[src/rtl/rate_sel_pkg.sv]
// rate_sel_pkg: shared FSM state type, default divisor table and divisor extraction helper
package rate_sel_pkg;

    typedef enum logic {RUN, PEND} state_t;

    localparam int DEF_CNT_W = 26;
    localparam logic [4*DEF_CNT_W-1:0] DEF_DIV_LIST = {26'd50000000, 26'd12500000, 26'd3125000, 26'd1};

    // Widest packed divisor list the helper accepts (16 rates x 32 bits, with headroom)
    localparam int LIST_MAX = 1024;

    // Returns entry k of a packed list whose entries are w bits wide (w <= 32)
    function automatic logic [31:0] div_at(input logic [LIST_MAX-1:0] list, input int k, input int w);
        logic [LIST_MAX-1:0] s;
        s = list >> (k * w);
        return s[31:0] & ((32'd1 << w) - 32'd1);
    endfunction

endpackage

[src/rtl/sel_sync_debounce.sv]
// sel_sync_debounce: two-flop synchroniser for a switch code with optional stability filter
//   clk, rst_n : system clock, asynchronous active-low reset
//   sel        : raw switch code, asynchronous to clk
//   cand       : synchronised (and, with SEL_DEBOUNCE_EN, debounced) candidate code
//   Optional feature macro: SEL_DEBOUNCE_EN
module sel_sync_debounce
    import rate_sel_pkg::*;
#(
    parameter int SEL_W      = 2,
    parameter int RESET_SEL  = 0,
    parameter int STABLE_CYC = 16
) (
    input  logic             clk,
    input  logic             rst_n,
    input  logic [SEL_W-1:0] sel,
    output logic [SEL_W-1:0] cand
);

    localparam logic [SEL_W-1:0] RST = SEL_W'(RESET_SEL);

    logic [SEL_W-1:0] s1, s2;

    always_ff @(posedge clk or negedge rst_n) begin
        if (!rst_n) begin
            s1 <= RST;
            s2 <= RST;
        end else begin
            s1 <= sel;
            s2 <= s1;
        end
    end

`ifdef SEL_DEBOUNCE_EN
    localparam int HW = $clog2(STABLE_CYC + 1);
    localparam logic [HW-1:0] HMAX = HW'(STABLE_CYC - 1);

    // h counts cycles s2 has already been stable minus one; s1 != s2 means s2 changes at this edge
    logic [HW-1:0] h;

    always_ff @(posedge clk or negedge rst_n) begin
        if (!rst_n) begin
            h    <= '0;
            cand <= RST;
        end else begin
            h <= (s1 != s2) ? '0 : (h == HMAX ? h : h + HW'(1));
            if (h == HMAX) cand <= s2;
        end
    end
`else
    assign cand = s2;
`endif

endmodule

[src/rtl/rate_tick_select.sv]
// rate_tick_select: switch-selected clock-enable tick and divided square wave, glitch-free rate changes
//   clk, rst_n : system clock, asynchronous active-low reset
//   sel        : raw switch code selecting one of NUM_RATES divisors
//   tick       : one-cycle pulse every DIV_LIST[activeSel] cycles
//   clkOut     : square wave toggling on every tick
//   activeSel  : rate index currently in force
//   pending    : new rate accepted, waiting for the next tick boundary
//   Optional feature macro: SEL_DEBOUNCE_EN (debounce filter in sel_sync_debounce)
module rate_tick_select
    import rate_sel_pkg::*;
#(
    parameter int                          NUM_RATES  = 4,
    parameter int                          SEL_W      = 2,
    parameter int                          CNT_W      = 26,
    parameter logic [NUM_RATES*CNT_W-1:0]  DIV_LIST   = DEF_DIV_LIST,
    parameter int                          RESET_SEL  = 0,
    parameter int                          STABLE_CYC = 16
) (
    input  logic             clk,
    input  logic             rst_n,
    input  logic [SEL_W-1:0] sel,
    output logic             tick,
    output logic             clkOut,
    output logic [SEL_W-1:0] activeSel,
    output logic             pending
);

    localparam logic [SEL_W-1:0]    RST  = SEL_W'(RESET_SEL);
    localparam logic [SEL_W:0]      NR   = (SEL_W + 1)'(NUM_RATES);
    localparam logic [LIST_MAX-1:0] LIST = LIST_MAX'(DIV_LIST);

    state_t           state;
    logic [SEL_W-1:0] cand, next_sel;
    logic [CNT_W-1:0] cnt, div_cur;
    logic [CNT_W-1:0] div_tbl [2**SEL_W];
    logic             wrap, valid;

    // Full 2**SEL_W table so activeSel indexes it directly; unused slots are never selected
    for (genvar i = 0; i < 2**SEL_W; i++) begin : g_div
        if (i < NUM_RATES) begin : g_v
            localparam logic [31:0] D = div_at(LIST, i, CNT_W);
            assign div_tbl[i] = D[CNT_W-1:0];
        end else begin : g_u
            assign div_tbl[i] = CNT_W'(1);
        end
    end

    sel_sync_debounce #(
        .SEL_W     (SEL_W),
        .RESET_SEL (RESET_SEL),
        .STABLE_CYC(STABLE_CYC)
    ) u_sel (
        .clk  (clk),
        .rst_n(rst_n),
        .sel  (sel),
        .cand (cand)
    );

    assign div_cur = div_tbl[activeSel];
    assign wrap    = cnt == div_cur - CNT_W'(1);
    assign valid   = {1'b0, cand} < NR;

    // The wrap edge is the tick boundary: it emits the old-rate tick and hands over to next_sel
    always_ff @(posedge clk or negedge rst_n) begin
        if (!rst_n) begin
            cnt       <= '0;
            tick      <= 1'b0;
            clkOut    <= 1'b0;
            activeSel <= RST;
            next_sel  <= RST;
            pending   <= 1'b0;
            state     <= RUN;
        end else begin
            cnt    <= wrap ? '0 : cnt + CNT_W'(1);
            tick   <= wrap;
            clkOut <= clkOut ^ wrap;
            if (state == RUN) begin
                if (valid && cand != activeSel) begin
                    next_sel <= cand;
                    pending  <= 1'b1;
                    state    <= PEND;
                end
            end else if (wrap) begin
                activeSel <= next_sel;
                pending   <= 1'b0;
                state     <= RUN;
            end else if (cand == activeSel) begin
                pending <= 1'b0;
                state   <= RUN;
            end else if (valid) begin
                next_sel <= cand;
            end
        end
    end

endmodule

[config.mk]
export PLATFORM = asap7
export DESIGN_NAME = rate_tick_select
export DESIGN_NICKNAME = d
export VERILOG_FILES = /design/src/rtl/rate_sel_pkg.sv /design/src/rtl/sel_sync_debounce.sv /design/src/rtl/rate_tick_select.sv
export SDC_FILE = /design/constraint.sdc
export NUM_CORES = 1
export LEC_CHECK = 0
export BUFFER_PORTS_ARGS = -buffer_cell BUFx4_ASAP7_75t_R
export CAP_MARGIN = 20
export CORE_ASPECT_RATIO = 0.75
export CORE_MARGIN = 2
export CORE_UTILIZATION = 55
export CORNER = TC
export CTS_CLUSTER_DIAMETER = 40
export DETAILED_ROUTE_END_ITERATION = 12
export HOLD_SLACK_MARGIN = 5.0
export PLACE_DENSITY_LB_ADDON = 0.3
export SLEW_MARGIN = 20
export SYNTH_ARGS = -nofsm -noshare
export SYNTH_HDL_FRONTEND = slang
export SYNTH_HIERARCHICAL = 1
export SYNTH_MINIMUM_KEEP_SIZE = 0
export SYNTH_SLANG_ARGS = --single-unit
[constraint.sdc]
# times in ps, capacitances in fF
create_clock -name clk -period 340 [get_ports clk]
set_input_delay 68 -clock clk [delete_from_list [all_inputs] [get_ports clk]]
set_output_delay 68 -clock clk [all_outputs]
set_load 2 [all_outputs]
# Yosys cells after proc, flatten, opt, wreduce, memory -nomap -nowiden
# Index checks and enable logic that the tools add are counted.
# word_totals
ff_bits,38
in_bits,4
word_cells,40
# op_classes
addsub,2
magnitude_cmp,1
eq_ne,6
mux,16
n_bitwise,2
n_reduce_logical,4
# op_table
cell,n
2-to-1 mux 26 bit,3
binary-select mux 26 bit (select 2 bit),1
"adder 26 x 1 -> 26 bit, second input constant",1
equality test 26 bit,1
"subtractor 26 x 1 -> 26 bit, second input constant",1
2-to-1 mux 1 bit,8
2-to-1 mux 2 bit,4
"inequality test 2 bit, second input constant",2
AND reduction 2 bit,2
"greater-or-equal comparator 3 bit, second input constant",1
"inequality test 3 x 1 -> 1 bit, second input constant",1
NOT 2 -> 3 bit,1
AND reduction 3 bit,1
equality test 2 bit,1
inequality test 2 bit,1
nonzero test 2 bit,1
XOR 1 bit,1

# Longest topological paths before layout
# logic_depth
ltp_word,8
mapped_depth,7
depth_no_buf,6

# By module
# Netlist, hierarchy kept.
# by_module_without_submodules
mod,instances,cells_each,area_per_inst_um2,seq_area_each_um2
rate_tick_select,1,202,30.268,12.889
sel_sync_debounce,1,9,1.852,1.516

# Least setup slack after synthesis
# OpenSTA, ideal clock, no wires.
# synth_timing
kind,flip-flop to flip-flop
start,register cnt[0]
end,register cnt[24]
setup_time_ps,18.9
t_arrival_ps,335.6
required_ps,321.1
path_slack_ps,-14.5
path_stages_with_launch,8
path_buffers,2
synth_period_minus_slack_ps,354.5
cell_sequence,DFFASRHQNx1 > BUFx6f > OR5x1 > OR4x1 > OR4x1 > BUFx6f > OR3x1 > XOR2x2
# synth_via
elab_chain_cells,2
word_cells_on_any_way,3
# synth_lines
item,line,text
start: declaration,rate_tick_select.sv:34,"logic [CNT_W-1:0] cnt, div_cur;"
start signal: assignment,rate_tick_select.sv:74,cnt <= wrap ? '0 : cnt + CNT_W'(1);
adder 26 x 1 -> 26 bit or equality test 26 bit (tied branches),"rate_tick_select.sv:74, rate_tick_select.sv:60",
2-to-1 mux 26 bit *,rate_tick_select.sv:74,
# Every way passes the cells marked *; elsewhere a longest branch is shown, timed or not.
# A chain may end at the register's enable or synchronous reset.

# Worst setup path in the final report
# layout_timing
start,register activeSel[0]
end,register clkOut
# layout_via
elab_chain_cells,7
# layout_lines
item,line,text
start: declaration,rate_tick_select.sv:24,"output logic [SEL_W-1:0] activeSel,"
start signal: assignment,rate_tick_select.sv:84,activeSel <= next_sel;
NOT 2 -> 3 bit (implied by the code),rate_tick_select.sv:59,assign div_cur = div_tbl[activeSel];
binary-select mux 26 bit (select 2 bit),rate_tick_select.sv:59,
2-to-1 mux 26 bit (implied by the code) (2 in series),rate_tick_select.sv:59,
subtractor 26 x 1 -> 26 bit,rate_tick_select.sv:60,assign wrap = cnt == div_cur - CNT_W'(1);
equality test 26 bit,rate_tick_select.sv:60,
XOR 1 bit,rate_tick_select.sv:76,clkOut <= clkOut ^ wrap;
end signal: assignment,rate_tick_select.sv:76,
end: declaration,rate_tick_select.sv:23,"output logic clkOut,"
# No other way between the ends. The select of a mux whose other input is x is not followed.

==> reports/qor.csv <==
stage,metric,value,unit
timing,rsz0062_at_grt,false,
power,clkPwrFrac,21.6,%
synthesis,ys_warn_count,33,
synthesis,seq_area_frac_synth,44.8,%
detailed_routing,wl_per_cell,1.83,um
worst_hold_path,hp-start,sel[1],
floorplanning,die-area,136,um^2
synthesis,yosysMostFrequentCell,DFFASRHQNx1,
setup_path,regToRegStartpoint,activeSel[0],
power,power_frac_comb,42.9,%
timing,finalHoldViolCount,0,
floorplanning,die_w,12.8,um
power,p_seq_share,35.5,%
floorplanning,die_h,10.6,um
cells_and_area,syn_to_final_growth,20.9,%
synthesis,async_reset_ff_share,100,%
synthesis,ys_ff_latch,38,
global_routing,grt_use_total,5.46,%
clocking,root_buffer,BUFx2,
worst_hold_path,holdPathEnd,u_sel/s1[1],
placement,dp_slack,8.56,ps
clocking,cts_tree,done,
placement,gp_congestion,0.545,
global_routing,grt_max_degree,39,
detailed_routing,drt_pass1_iterations,4,
timing,slew_headroom,70.5,%
power,power_switching,141,uW
timing,fin_crit,334,ps
clocking,clk_pin_slew_worst_paths,37,ps
clocking,clkLatencyLatePin,55,ps
cells_and_area,finalNetCount,289,
timing,finalSetupViolCount,0,
clocking,hold_buffers,0,
timing,fmax,2990,MHz
worst_hold_path,min_path_type,input port to flip-flop,
setup_path,path_buf_inv,2,
power,power_density,10100,nW/um^2
placement,place_area,37.3,um^2
global_routing,grt_first_pass_wirelength,979,um
global_routing,grt_pass1_vias,2084,
detailed_routing,post_drt_via_cell_ratio,7.05,
synthesis,synthTopCellsByArea,"DFFASRHQNx1 (45%), AND3x1 (5.4%), OR3x1 (4.6%), XOR2x2 (4.5%), OAI21x1 (4.4%)",
synthesis,syn_area,32.1,um^2
clocking,clk_path_buf_depth,2,
synthesis,netlist_top_cells_count,"DFFASRHQNx1 (38), AND3x1 (20), OR3x1 (17)",
floorplanning,ios,9,
setup_path,path_cells,BUFx6f > OR5x1 > AO222x2 > OR4x1 > BUFx6f > XNOR2x2,
setup_path,crit_slowest_cell,DFFASRHQNx1,
placement,hpwl,446,um
cells_and_area,fin_area,38.8,um^2
synthesis,synth_top_area_share,44.8,%
status,status,"finished, final reports clean",
setup_path,crit_path_start_kind,flip-flop,
detailed_routing,wl_m4,64,um
detailed_routing,m2_length,247,um
detailed_routing,m3WireLength,284,um
global_routing,grt-ovfl-total,0,
setup_path,cpMostUsedCell,BUFx6f,
power,swShare,36.0,%
cells_and_area,diodes,0,
clocking,clock-sinks,38,
detailed_routing,drt_iter0_markers,62,
synthesis,synth.avg_cell_area,0.152,um^2
power,p_leak,0.0289,uW
flow_run,maxCapViolCount,0,
detailed_routing,drc,0,
timing,final_max_slew_viol_count,0,
timing,worst_slack,5.96,ps
placement,port_buffers,8,
cells_and_area,fill_cells,269,
synthesis,synth_flop_cell,DFFASRHQNx1,
setup_path,reg2regPathDepth,6,
setup_path,crit_arrival,373,ps
setup_path,cp_max_fo,11,
power,internal_power,250,uW
timing,worstMarginPinSlew,94.5,ps
timing,fin_skew,6.20,ps
synthesis,yosysUniqueCellTypes,33,
setup_path,r2r-end,clkOut,
power,ir_drop,0.00510,V
clocking,htreeDepth,2,
floorplanning,core,54.3,um^2
detailed_routing,finalWirelength,607,um
setup_path,required,379,ps
worst_hold_path,holdPathStages,1,
setup_path,end_kind,flip-flop,
floorplanning,row_count,23,
clocking,cts_buffers,5,
floorplanning,start_util,59.1,%
detailed_routing,postRouteAntennaNets,0,
synthesis,netlist_instances,211,
detailed_routing,vias,2339,
timing,fin_crit_sh,98.2,%
setup_path,slowest_delay,75,ps
cells_and_area,drive_above_1_share,33.6,%
setup_path,rrSetupSlack,6,ps
setup_path,crit_family,simple AND/OR/NAND/NOR gates,
synthesis,yosysTopAreaCell,DFFASRHQNx1,
setup_path,crit_type,flip-flop to flip-flop,
-- state kept, by name, indices dropped and copies added (netlist names) --
| signal | count |
|---|---|
| activeSel | 2 |
| next_sel | 2 |
| u_sel/s1 | 2 |
| pending | 1 |
| tick | 1 |
| state | 1 |
| clkOut | 1 |
| u_sel/cand | 2 |
| cnt | 26 |
-- worst max-delay path by stage --
stage / start / to / cells after the start
final: activeSel[0] / clkOut / 6
after global routing: activeSel[0] / clkOut / 6
after CTS: activeSel[1] / clkOut / 7
after detailed placement: activeSel[1] / clkOut / 7
after global placement: activeSel[1] / clkOut / 7
after floorplan: cnt[0] / cnt[24] / 7
-- placed cells by master, fill, tap and decap left out, types with 2 or more instances in the layout --
cell,instances
AND2x2,12
AND3x1,20
AND5x1,3
AO21x1,2
AO221x1,3
AO22x1,2
AOI21x1,3
BUFx2,6
BUFx3,28
BUFx4,8
BUFx6f,3
DFFASRHQNx1,38
INVx1,13
INVx3,4
NAND2x1,10
NAND3x1,3
NOR2x1,4
NOR3x1,3
OA211x2,6
OA21x2,6
OA31x2,2
OAI21x1,12
OR2x2,5
OR3x1,17
OR4x1,8
OR5x1,6
TIEHIx1,38
XNOR2x2,3
XOR2x2,9
-- power groups by stage --
stage | combinational [uW] | sequential [uW] | clock, uW
floorplan | 110 | 149 | 0
global placement | 157 | 142 | 0
detailed placement | 158 | 142 | 0
CTS | 159 | 139 | 84.4
global route | 175 | 140 | 88.6
finish | 168 | 139 | 84.4
-- routing by layer --
metal  GRT usage, %  share of wire, %  vias to the layer above
M1                -                 -                      868
M2             13.7                41                     1298
M3             10.1                47                      157
M4             1.57                11                       16
M5             1.07               1.6                        0
M6                0                 0                        0
M7                0                 0                        -
-- cell type report --
cell class	count	area, um^2	share of cell area, %
timing repair buffer	40	3.78	9.72
tap	46	1.34	3.45
multi-input combinational	145	16.0	41.1
clock inverter	1	0.0875	0.225
clock buffer	7	0.744	1.91
sequential	38	14.4	37.1
inverter	17	0.860	2.21
tie	38	1.66	4.28
-- metrics by stage --
stage                     power (uW)  utilization (%)  hold slack, ps  cells  setup TNS, ps
after floorplan                  259                -            46.8    247          -9.26
after global routing             403             71.5            11.2    332              0
final                            391             71.5            16.5    332              0
after detailed placement         301             68.6            51.9    316              0
after global placement           299             68.6            51.4    316              0
after CTS                        382             70.2            15.6    324              0
-- worst register-to-register path, stage delays in order, from the launching register on --
cell and delay (ps):
DFFASRHQNx1 75, BUFx6f 31, OR5x1 57, AO222x2 47, OR4x1 49, BUFx6f 27
XNOR2x2 32
-- cell families (layout without fill, tap and decap cells) --
logic type             Yosys count  after routing  synth area share (%)
flip-flops                      38             38                  44.8
AND/OR/NAND/NOR                 92             92                  27.6
buffers and inverters           26             65                  5.17
XOR/XNOR                        12             12                  5.99
other                            2             38                 0.272
AO/OA/AOI/OAI                   41             41                  16.1
-- repair_timing --
item                       CTS  global route
setup endpoints to repair    1             2
gates cloned                 0             1
gates resized for setup      1             1
pin swaps                    0             3
setup buffers                0             7
Power figures use the tool's default switching activity.
